**src/rtl/pal_bist_pkg.sv**
```systemverilog
// Shared types and constants for the PAL built-in self-test controller.
// Holds the FSM state encoding and the MISR compression step.
package pal_bist_pkg;

    localparam int MISR_W = 16;
    localparam int VEC_W  = 4;
    localparam int RESP_W = 5;

    localparam logic [MISR_W-1:0] MISR_POLY = 16'h1021;

    typedef enum logic [1:0] {
        ST_IDLE    = 2'd0,
        ST_SETTLE  = 2'd1,
        ST_CAPTURE = 2'd2,
        ST_DONE    = 2'd3
    } state_e;

    // One MISR step: shift left, fold in the polynomial on MSB carry-out, XOR the response.
    function automatic logic [MISR_W-1:0] misr_step(input logic [MISR_W-1:0] cur,
                                                    input logic [RESP_W-1:0] resp);
        logic [MISR_W-1:0] fb;
        fb = cur[MISR_W-1] ? MISR_POLY : '0;
        return {cur[MISR_W-2:0], 1'b0} ^ fb ^ {{(MISR_W-RESP_W){1'b0}}, resp};
    endfunction

endpackage

```
**src/rtl/pal_bist_misr.sv**
```systemverilog
// 16-bit multiple-input signature register compressing 5-bit PAL responses.
// Synchronous seed load takes priority over capture enable.
module pal_bist_misr
    import pal_bist_pkg::*;
#(
    parameter logic [MISR_W-1:0] SEED = 16'h0000
) (
    input  logic              clk,
    input  logic              rst_n,
    input  logic              load,
    input  logic              en,
    input  logic [RESP_W-1:0] din,
    output logic [MISR_W-1:0] nxt,
    output logic [MISR_W-1:0] q
);

    logic [MISR_W-1:0] misr_q;
    logic [MISR_W-1:0] misr_d;

    always_comb begin
        nxt    = misr_step(misr_q, din);
        misr_d = misr_q;
        if (load) begin
            misr_d = SEED;
        end else if (en) begin
            misr_d = nxt;
        end
    end

    always_ff @(posedge clk or negedge rst_n) begin
        if (!rst_n) begin
            misr_q <= SEED;
        end else begin
            misr_q <= misr_d;
        end
    end

    assign q = misr_q;

endmodule

```
**src/rtl/pal_bist.sv**
```systemverilog
// BIST sweep controller: steps all 16 PAL input vectors, holds each for a settle
// time, compresses responses into the MISR and flags the final signature match.
module pal_bist
    import pal_bist_pkg::*;
#(
    parameter int unsigned       SETTLE_CYCLES = 1,
    parameter logic [MISR_W-1:0] SEED          = 16'h0000,
    parameter logic [MISR_W-1:0] GOLDEN_SIG    = 16'h0000
) (
    input  logic              clk,
    input  logic              rst_n,
    input  logic              start,
    output logic [VEC_W-1:0]  pal_in,
    input  logic [RESP_W-1:0] pal_out,
    output logic              busy,
    output logic              done,
    output logic              pass,
    output logic [MISR_W-1:0] signature
);

    localparam int               CNT_W    = (SETTLE_CYCLES < 2) ? 1 : $clog2(SETTLE_CYCLES + 1);
    localparam logic [CNT_W-1:0] CNT_INIT = CNT_W'(SETTLE_CYCLES);
    localparam logic [CNT_W-1:0] CNT_ONE  = CNT_W'(1);
    localparam logic [VEC_W-1:0] VEC_ONE  = VEC_W'(1);
    localparam logic [VEC_W-1:0] VEC_LAST = '1;

    state_e            state_q, state_d;
    logic [VEC_W-1:0]  vec_q, vec_d;
    logic [CNT_W-1:0]  cnt_q, cnt_d;
    logic              pass_q, pass_d;
    logic              misr_load;
    logic              misr_en;
    logic [MISR_W-1:0] misr_nxt;
    logic [MISR_W-1:0] misr_q;

    always_comb begin
        state_d   = state_q;
        vec_d     = vec_q;
        cnt_d     = cnt_q;
        pass_d    = pass_q;
        misr_load = 1'b0;
        misr_en   = 1'b0;
        case (state_q)
            ST_IDLE: begin
                if (start) begin
                    state_d   = ST_SETTLE;
                    vec_d     = '0;
                    cnt_d     = CNT_INIT;
                    pass_d    = 1'b0;
                    misr_load = 1'b1;
                end
            end
            ST_SETTLE: begin
                cnt_d = cnt_q - CNT_ONE;
                if (cnt_q == CNT_ONE) begin
                    state_d = ST_CAPTURE;
                end
            end
            ST_CAPTURE: begin
                misr_en = 1'b1;
                // The last vector finalises the verdict on the same edge the signature settles.
                if (vec_q == VEC_LAST) begin
                    pass_d  = (misr_nxt == GOLDEN_SIG);
                    state_d = ST_DONE;
                end else begin
                    vec_d   = vec_q + VEC_ONE;
                    cnt_d   = CNT_INIT;
                    state_d = ST_SETTLE;
                end
            end
            ST_DONE: begin
                state_d = ST_IDLE;
            end
            default: begin
                state_d = ST_IDLE;
            end
        endcase
    end

    always_ff @(posedge clk or negedge rst_n) begin
        if (!rst_n) begin
            state_q <= ST_IDLE;
            vec_q   <= '0;
            cnt_q   <= '0;
            pass_q  <= 1'b0;
        end else begin
            state_q <= state_d;
            vec_q   <= vec_d;
            cnt_q   <= cnt_d;
            pass_q  <= pass_d;
        end
    end

    pal_bist_misr #(
        .SEED (SEED)
    ) u_misr (
        .clk   (clk),
        .rst_n (rst_n),
        .load  (misr_load),
        .en    (misr_en),
        .din   (pal_out),
        .nxt   (misr_nxt),
        .q     (misr_q)
    );

    assign pal_in    = vec_q;
    assign busy      = (state_q == ST_SETTLE) || (state_q == ST_CAPTURE);
    assign done      = (state_q == ST_DONE);
    assign pass      = pass_q;
    assign signature = misr_q;

endmodule
```
**config.mk**
```make
export PLATFORM = asap7
export DESIGN_NAME = pal_bist
export DESIGN_NICKNAME = d
export VERILOG_FILES = /design/src/rtl/pal_bist_pkg.sv /design/src/rtl/pal_bist_misr.sv /design/src/rtl/pal_bist.sv
export SDC_FILE = /design/constraint.sdc
export NUM_CORES = 1
export LEC_CHECK = 0
export BUFFER_PORTS_ARGS = -buffer_cell BUFx2_ASAP7_75t_R
export CAP_MARGIN = 20
export CORE_AREA = 1 1 7.4 7.6
export CORNER = BC
export CTS_CLUSTER_SIZE = 8
export DETAILED_ROUTE_END_ITERATION = 12
export DIE_AREA = 0 0 8.4 8.6
export PLACE_DENSITY_LB_ADDON = 0.1
export SETUP_SLACK_MARGIN = 15.0
export SLEW_MARGIN = 30
export SYNTH_ARGS = -nofsm -noshare
export SYNTH_HDL_FRONTEND = slang
export SYNTH_SLANG_ARGS = --single-unit
```
**constraint.sdc**
```tcl
# times in ps, capacitances in fF
create_clock -name clk -period 160 [get_ports clk]
set_input_delay 8 -clock clk [delete_from_list [all_inputs] [get_ports clk]]
set_output_delay 8 -clock clk [all_outputs]
set_load 0.5 [all_outputs]
```
==> results.sh, run 1 <==
export IMPL_cts_sinks=24
export IMPL_rsz0062_at_grt="true"
export IMPL_clkPwrFrac_pct=8.9
export IMPL_fmaxAchievable_mhz=6150
export IMPL_worstPathMaxFanout=4
export IMPL_die_area_um2=72.2
export IMPL_cts_root_buffer="BUFx2"
export IMPL_grt_overflow=0
export IMPL_synth_cell_types=26
export IMPL_viasPerCell=5.79
export IMPL_synth_most_common_cell="DFFASRHQNx1"
export IMPL_p_leak_nw=15.1
export IMPL_layout_drive_gt1_share_pct=43.1
export IMPL_synthTopCellsByCount="24 x DFFASRHQNx1, 23 x INVx1, 19 x OAI21x1"
export IMPL_combPwrFrac_pct=63.1
export IMPL_fin_nets=226
export IMPL_hold_class="in -> async"
export IMPL_hpwl_um=274
export IMPL_crit_path_start_kind="flip-flop"
export IMPL_diodes=0
export IMPL_clk_path_buf_depth=2
export IMPL_cts_tree="built"
export IMPL_core_area_um2=41.3
export IMPL_synth_top_cell_area_share_pct=48.0
export IMPL_period_needed_ps=163
export IMPL_drc=0
export IMPL_rrSetupSlack_ps=-3
export IMPL_first_iter_violations=28
export IMPL_synth_flop_cell="DFFASRHQNx1"
export IMPL_setup_tns_ps=-2.55
export IMPL_drt_pass1_iter_count=2
export IMPL_cp_required_ps=184
export IMPL_start_util_pct=45.9
export IMPL_grt_pass1_vias=1392
export IMPL_skew_ps=2.62
export IMPL_syn_area_um2=19.0
export IMPL_row_count=24
export IMPL_clkTransAtPathRegs_ps=28
export IMPL_io_buffers=30
export IMPL_yosysSeqAreaShare_pct=48.0
export IMPL_peakVddDrop_v=0.00665
export IMPL_ys_ff_latch=24
export IMPL_worst_pin_slew_ps=81.6
export IMPL_synth_avg_cell_area_um2=0.146
export IMPL_crit_type="reg -> reg"
export IMPL_hold_viol_final=0
export IMPL_synth_area_leader_cell="DFFASRHQNx1"
export IMPL_place_congestion=0.486
export IMPL_syn_inst=130
export IMPL_intPower_w=0.000619
export IMPL_clock_latency_ps=35
export IMPL_fillCellCount=227
export IMPL_end_kind="flip-flop"
export IMPL_maxSlewHeadroom_pct=74.5
export IMPL_ios=31
export IMPL_area_growth_pct=43.3
export IMPL_cts_buffers=3
export IMPL_avgRoutedWirePerCell_um=1.57
export IMPL_die_width_um=8.40
export IMPL_utilization_pct=65.8
export IMPL_layout_cells_non_filler=264
export IMPL_wirelength_um=414
export IMPL_p_sw_share_pct=39.6
export IMPL_grt_use_total_pct=7.12
export IMPL_dp_cells=239
export IMPL_p_per_area_mw_per_mm2=37700
export IMPL_vias=1528
export IMPL_grt_max_degree=25
export IMPL_status="finished with violations"
export IMPL_synthArstFlopShare_pct=100
export IMPL_finalSetupViolations=1
export IMPL_period_share_pct=102
export IMPL_yosysWarningCount=1
export IMPL_die_y_um=8.60
export IMPL_critPathArrivalTime_ps=186
export IMPL_antenna_left=0
export IMPL_violations="setup timing"
export IMPL_seq_power_share_pct=28.0
export IMPL_synth_area_leaders="DFFASRHQNx1 48%, OAI21x1 12%, OR3x1 8.3%"
export IMPL_htreeDepth=1
export IMPL_reg2reg_to="pass"
export IMPL_p_switching_w=0.000406
export IMPL_r2r_start="u_misr.q[15]"
export IMPL_finalWorstSetupSlack_ps=-2.55
export IMPL_finalMaxSlewViolations=0
export IMPL_cap_viol_max_count=0
export IMPL_grt_pass1_wl_um=649
export IMPL_reg2reg_depth=4
==> metal layers <==
layer	wire, um	vias up	track usage, %
M7	0	-	0
M1	-	578	-
M6	0	0	0
M3	216	98	14.6
M5	17	0	2.57
M2	143	829	15.5
M4	36	23	1.89
==> cells in the final DEF (no fill, tap or decap) <==
cell type    count
BUFx2           41
DFFASRHQNx1     24
TIEHIx1         24
INVx1           21
OAI21x1         19
OR3x1           18
BUFx3           17
BUFx6f          10
XOR2x2           7
AND4x1           4
OA21x2           3
NAND2x1          3
AND2x4           2
XNOR2x2          2
AND5x1           2
AND3x1           2
AO21x1           2
OA211x2          2
INVx3            1
NOR2x2           1
INVx4            1
NAND2x2          1
AND3x4           1
INVx2            1
OR2x2            1
OR5x1            1
AOI22x1          1
AOI21x1          1
NOR2x1           1
OR3x2            1
AND2x2           1
==> critical path, stage by stage, from the launching register on <==
cell and delay (ps):
DFFASRHQNx1 57, XOR2x2 30, AND5x1 29, AND4x1 22, AO21x1 13
==> sequential cells by signal (all words and copies together), names as in the netlist <==
signal,flops
cnt_q,1
pal_in,4
pass,1
state_q,2
u_misr.q,16
==> power groups by stage <==
stage / clock network (W) / logic, W / registers, W
final: 0.0000913 / 0.000646 / 0.000287
after global routing: 0.0000980 / 0.000671 / 0.000291
after CTS: 0.0000936 / 0.000574 / 0.000287
after detailed placement: 0 / 0.000487 / 0.000294
after global placement: 0 / 0.000486 / 0.000292
after floorplan: 0 / 0.000374 / 0.000298
==> worst max-delay path by stage <==
stage	from	to	slack [ps]	depth (start not counted)
after global placement	u_misr.q[15]	pass	2	4
after floorplan	pal_in[0]	pal_in[1]	-12	5
after global routing	u_misr.q[15]	pass	-7	4
after CTS	u_misr.q[15]	pass	-3	4
after detailed placement	u_misr.q[15]	pass	0.2	4
final	u_misr.q[15]	pass	-3	4
==> final cells by class <==
cell class                 instances  area [um2]  area share [%]
clock buffer                       3       0.219           0.805
timing repair buffer              65        5.72            21.0
tap                               48        1.40            5.15
inverter                          24        1.14            4.18
multi-input combinational         76        8.56            31.5
tie                               24        1.05            3.86
sequential                        24        9.10            33.5
==> through the flow <==
stage | instance area, um2 | hold WS (ps) | power (W) | worst slack [ps]
final | 27.2 | 2.22 | 0.00102 | -2.55
after global routing | 27.2 | 2.78 | 0.00106 | -7.16
after CTS | 26.2 | 2.79 | 0.000955 | -2.86
after detailed placement | 24.3 | 22.0 | 0.000781 | 0.233
after global placement | 24.3 | 22.3 | 0.000778 | 2.03
after floorplan | 20.2 | -8.90 | 0.000672 | -12.4
==> kinds of logic after synthesis <==
| group | count (synthesis) | share of synthesized area [%] |
|---|---|---|
| AND/OR/NAND/NOR | 37 | 17.9 |
| buffers and inverters | 31 | 9.45 |
| AO/OA/AOI/OAI | 28 | 16.8 |
| flip-flops | 24 | 48.0 |
| XOR/XNOR | 9 | 7.61 |
| other | 1 | 0.231 |
==> what timing repair did <==
item / CTS / global route
setup endpoints to repair: 24 / 26
setup buffers: 5 / 4
pin swaps: 12 / 5
hold buffers: 9 / 0
gates cloned: 3 / 1
resized for setup: 10 / 16
hold endpoints to repair: 30 / 0
Power figures use the tool's default switching activity.
==> inputs of run 2 (changes only) <==
- SETUP_SLACK_MARGIN: 15.0 -> 50.0
- SKIP_CTS_REPAIR_TIMING: unset -> 1
==> run 2 against run 1 <==
Against the previous run:
- the run ends with hold timing, setup timing unresolved
- critical path depth stayed put
- non-clock buffer count is 14 higher
- register-to-register slack hardly changed
- sequential power hardly changed
- first-iteration DRC count is 50% lower
- clock-buffer cell count is 1 higher
- global-route usage is 0.76 points lower
- clock skew is 0.71 ps higher
- routed wire length is 0.48% lower
- die area stayed put
- via count is 1.2% higher
- combinational power is 15% higher
==> results.sh, run 2 (synthesized netlist as in run 1, its figures left out) <==
export IMPL_multi_input_comb_area_um2=8.68
export IMPL_maxUsedRoutingLayer="M5"
export IMPL_worstPathMaxFanout=4
export IMPL_cts_root_buffer="BUFx2"
export IMPL_total_power_w=0.00115
export IMPL_period_share_pct=102
export IMPL_viasPerCell=5.54
export IMPL_pre_cts_slack_ps=-0.288
export IMPL_first_iter_violations=14
export IMPL_grt_overflow=0
export IMPL_hpwl_um=267
export IMPL_route_m4_wl_um=27
export IMPL_cts_buffers=3
export IMPL_largest_reg_flops=16
export IMPL_cts_tree="built"
export IMPL_hold_viol_final=2
export IMPL_fin_area_um2=29.3
export IMPL_cp_required_ps=184
export IMPL_htreeDepth=1
export IMPL_clk_path_buf_depth=2
export IMPL_die_y_um=8.60
export IMPL_die_width_um=8.40
export IMPL_io_buffers=30
export IMPL_place_area_um2=24.4
export IMPL_fin_nets=240
export IMPL_clkTransAtPathRegs_ps=29
export IMPL_grt_pass1_vias=1283
export IMPL_wirelength_um=412
export IMPL_layout_drive_gt1_share_pct=50.2
export IMPL_start_util_pct=45.9
export IMPL_finalMaxSlewViolations=0
export IMPL_finalWorstSetupSlack_ps=-3.09
export IMPL_wl_m3_um=222
export IMPL_wl_m2_um=150
export IMPL_drt_pass1_iter_count=3
export IMPL_seq_area_um2=9.10
export IMPL_cap_viol_max_count=0
export IMPL_clock_latency_ps=36
export IMPL_fillCellCount=229
export IMPL_layout_cells_non_filler=279
export IMPL_p_leak_nw=18.3
export IMPL_ios=31
export IMPL_vias=1546
export IMPL_diodes=0
export IMPL_dp_cells=237
export IMPL_hold_slack_ps=-0.144
export IMPL_crit_path_start_kind="flip-flop"
export IMPL_fmaxAchievable_mhz=6130
export IMPL_peakVddDrop_v=0.00876
export IMPL_antenna_left=0
export IMPL_status="finished with violations"
export IMPL_violations="hold timing, setup timing"
export IMPL_drc=0
export IMPL_row_count=24
export IMPL_grt_use_total_pct=6.37
export IMPL_worst_pin_slew_ps=81.8
export IMPL_place_congestion=0.488
export IMPL_skew_ps=3.32
export IMPL_p_per_area_mw_per_mm2=39200
export IMPL_finalSetupViolations=1
export IMPL_die_area_um2=72.2
export IMPL_grt_max_degree=25
export IMPL_avgRoutedWirePerCell_um=1.48
export IMPL_cts_sinks=24
export IMPL_rsz0062_at_grt="true"
export IMPL_core_area_um2=41.3
export IMPL_area_growth_pct=54.3
export IMPL_layout_common_cells="54 x BUFx3, 24 x DFFASRHQNx1, 24 x TIEHIx1"
export IMPL_period_needed_ps=163
export IMPL_crit_type="reg -> reg"
export IMPL_end_kind="flip-flop"
export IMPL_layout_commonest_cell="BUFx3"
export IMPL_maxSlewHeadroom_pct=74.5
export IMPL_grt_pass1_wl_um=590
export IMPL_critPathArrivalTime_ps=187
export IMPL_hold_class="in -> async"
export IMPL_setup_tns_ps=-3.09
-- run 2: cell types whose count changed in the layout (fill, tap and decap cells not counted), sizes merged --
| cell | change |
|---|---|
| BUF | +15 |
-- run 2: worst paths after layout --
| path | slack, ps | start | cells after the start | end |
|---|---|---|---|---|
| min in group clk | 2 | pal_out[0] | 4 | u_misr.q[0] |
| max in group asynchronous | 139 | rst_n | 3 | u_misr.q[1] |
| worst min-delay path | -0.1 | rst_n | 3 | state_q[0] |
| worst max-delay path | -3 | u_misr.q[15] | 4 | pass |
| worst min register to register | 44 | u_misr.q[12] | 1 | u_misr.q[13] |
| worst max register to register | -3 | u_misr.q[15] | 4 | pass |
-- run 2: critical path, stage by stage (launching register included) --
cell and delay, ps:
DFFASRHQNx1 57, XOR2x2 30, AND5x1 29, AND4x1 21
AO21x1 13
-- run 2: layout make-up --
| type | instances | share of cell area [%] |
|---|---|---|
| clock buffers | 4 | 1.34 |
| well taps | 48 | 4.78 |
| inverters | 24 | 4.33 |
| multi-input cells | 76 | 29.6 |
| tie cells | 24 | 3.59 |
| repair buffers | 79 | 25.2 |
| flip-flops and latches | 24 | 31.1 |
-- run 2: power by group --
group	switching, W	internal [W]
Clock	0.0000683	0.0000538
Combinational	0.000317	0.000423
Sequential	0.0000453	0.000239
-- run 2: stage by stage --
stage	utilization [%]	hold WS, ps
after floorplan	-	-8.90
after global placement	59.1	22.1
after detailed placement	59.1	21.7
after CTS	60.1	-20.5
after global routing	70.9	-0.912
final	70.9	-0.144
-- run 2: metal layers --
layer / global-route usage (%) / up-vias
M7: 0 / -
M4: 2.19 / 22
M2: 13.3 / 852
M5: 2.22 / 0
M3: 13.2 / 65
M1: - / 607
M6: 0 / 0
==> inputs of run 3 (changes only) <==
- PLACE_DENSITY_LB_ADDON: 0.1 -> 0.15
==> run 3 against run 2 <==
Against the previous run:
- the flow finishes with violations (setup timing)
- setup slack better by 1.4 ps
- global-route usage is 0.32 points higher
- first-iteration DRC count is 50% higher
==> results.sh, run 3 (synthesized netlist as in run 1, its figures left out) <==
export IMPL_crit_path_start_kind="flip-flop"
export IMPL_period_share_pct=101
export IMPL_grt_use_total_pct=6.68
export IMPL_pre_cts_slack_ps=-0.193
export IMPL_worst_pin_slew_ps=79.5
export IMPL_antenna_left=0
export IMPL_layout_commonest_cell="BUFx3"
export IMPL_status="finished with violations"
export IMPL_htreeDepth=1
export IMPL_drt_pass1_iter_count=2
export IMPL_grt_overflow=0
export IMPL_place_congestion=0.494
export IMPL_fin_area_um2=29.5
export IMPL_layout_common_cells="61 x BUFx3, 24 x DFFASRHQNx1, 24 x TIEHIx1"
export IMPL_clk_path_buf_depth=2
export IMPL_p_per_area_mw_per_mm2=37600
export IMPL_end_kind="flip-flop"
export IMPL_peakVddDrop_v=0.00803
export IMPL_cts_buffers=3
export IMPL_diodes=0
export IMPL_fin_nets=246
export IMPL_place_area_um2=24.4
export IMPL_row_count=24
export IMPL_violations="setup timing"
export IMPL_crit_chain="BUFx6f > BUFx6f > AND5x1 > AND4x1 > AO21x1"
export IMPL_utilization_pct=71.5
export IMPL_die_y_um=8.60
export IMPL_ios=31
export IMPL_wirelength_um=434
export IMPL_worstPathMaxFanout=8
export IMPL_start_util_pct=45.9
export IMPL_crit_type="reg -> reg"
export IMPL_hpwl_um=278
export IMPL_core_area_um2=41.3
export IMPL_clock_latency_ps=36
export IMPL_path_buf_inv=2
export IMPL_avgRoutedWirePerCell_um=1.53
export IMPL_rsz0062_at_grt="true"
export IMPL_grt_max_degree=25
export IMPL_hold_viol_final=0
export IMPL_finalSetupViolations=1
export IMPL_cp_required_ps=183
export IMPL_layout_cells_non_filler=284
export IMPL_die_area_um2=72.2
export IMPL_p_leak_nw=18.9
export IMPL_cts_tree="built"
export IMPL_fillCellCount=209
export IMPL_finalWorstSetupSlack_ps=-1.73
export IMPL_skew_ps=2.99
export IMPL_fmaxAchievable_mhz=6180
export IMPL_cap_viol_max_count=0
export IMPL_cpLargestDelayFamily="flip-flops"
export IMPL_io_buffers=30
export IMPL_period_needed_ps=162
export IMPL_dp_cells=237
export IMPL_vias=1600
export IMPL_slowest_delay_ps=52
export IMPL_die_width_um=8.40
export IMPL_viasPerCell=5.63
export IMPL_path_common_cell="BUFx6f"
export IMPL_hold_class="in -> reg"
export IMPL_cts_sinks=24
export IMPL_layout_drive_gt1_share_pct=52.1
export IMPL_largest_reg_flops=16
export IMPL_maxSlewHeadroom_pct=75.1
export IMPL_cts_root_buffer="BUFx2"
export IMPL_area_growth_pct=55.6
export IMPL_finalMaxSlewViolations=0
export IMPL_grt_pass1_wl_um=617
export IMPL_grt_pass1_vias=1372
export IMPL_clkTransAtPathRegs_ps=28
export IMPL_drc=0
export IMPL_crit_slowest_cell="DFFASRHQNx1"
export IMPL_critPathArrivalTime_ps=185
export IMPL_first_iter_violations=21
[run 3: power by group]
| part | leakage, nW | switching (W) | internal, W |
|---|---|---|---|
| registers | 2.51 | 0.0000469 | 0.000239 |
| clock network | 0.130 | 0.0000657 | 0.0000258 |
| logic | 16.2 | 0.000322 | 0.000410 |
[run 3: through the flow]
step,TNS (ps),hold slack (ps),power [W]
floorplan,-25.0,-8.90,0.000697
global placement,0,22.3,0.000788
detailed placement,-0.193,22.8,0.000792
CTS,-2.34,-19.5,0.000882
global route,-3.81,0.445,0.00114
finish,-1.73,0.529,0.00111
[run 3: layer usage]
layer  track usage, %  wire length, um
M7                  0                0
M4               2.43               37
M2               13.5              154
M6                  0                0
M3               13.9              229
M5               2.75               12
[run 3: worst paths after layout]
check	startpoint	to	slack, ps	cells past startpoint
setup / recovery	state_q[0]	pass	-2	5
hold / removal	start	cnt_q	0.5	4
setup reg to reg	state_q[0]	pass	-2	5
hold reg to reg	cnt_q	cnt_q	47	1
max in group asynchronous	rst_n	u_misr.q[4]	138	3
min in group asynchronous	rst_n	u_misr.q[14]	3	3
[run 3: final cells by class]
class	count	area [um2]	area share, %
Clock buffer	3	0.219	0.741
Inverter	24	1.30	4.40
Multi-Input combinational cell	77	8.82	29.9
Sequential cell	24	9.10	30.8
Tap cell	48	1.40	4.74
Tie cell	24	1.05	3.56
Timing Repair Buffer	84	7.64	25.9
[run 3: worst reg2reg max path, stage delays in order, from the launching register on]
cell,delay [ps]
DFFASRHQNx1,52
BUFx6f,20
BUFx6f,14
AND5x1,28
AND4x1,22
AO21x1,13
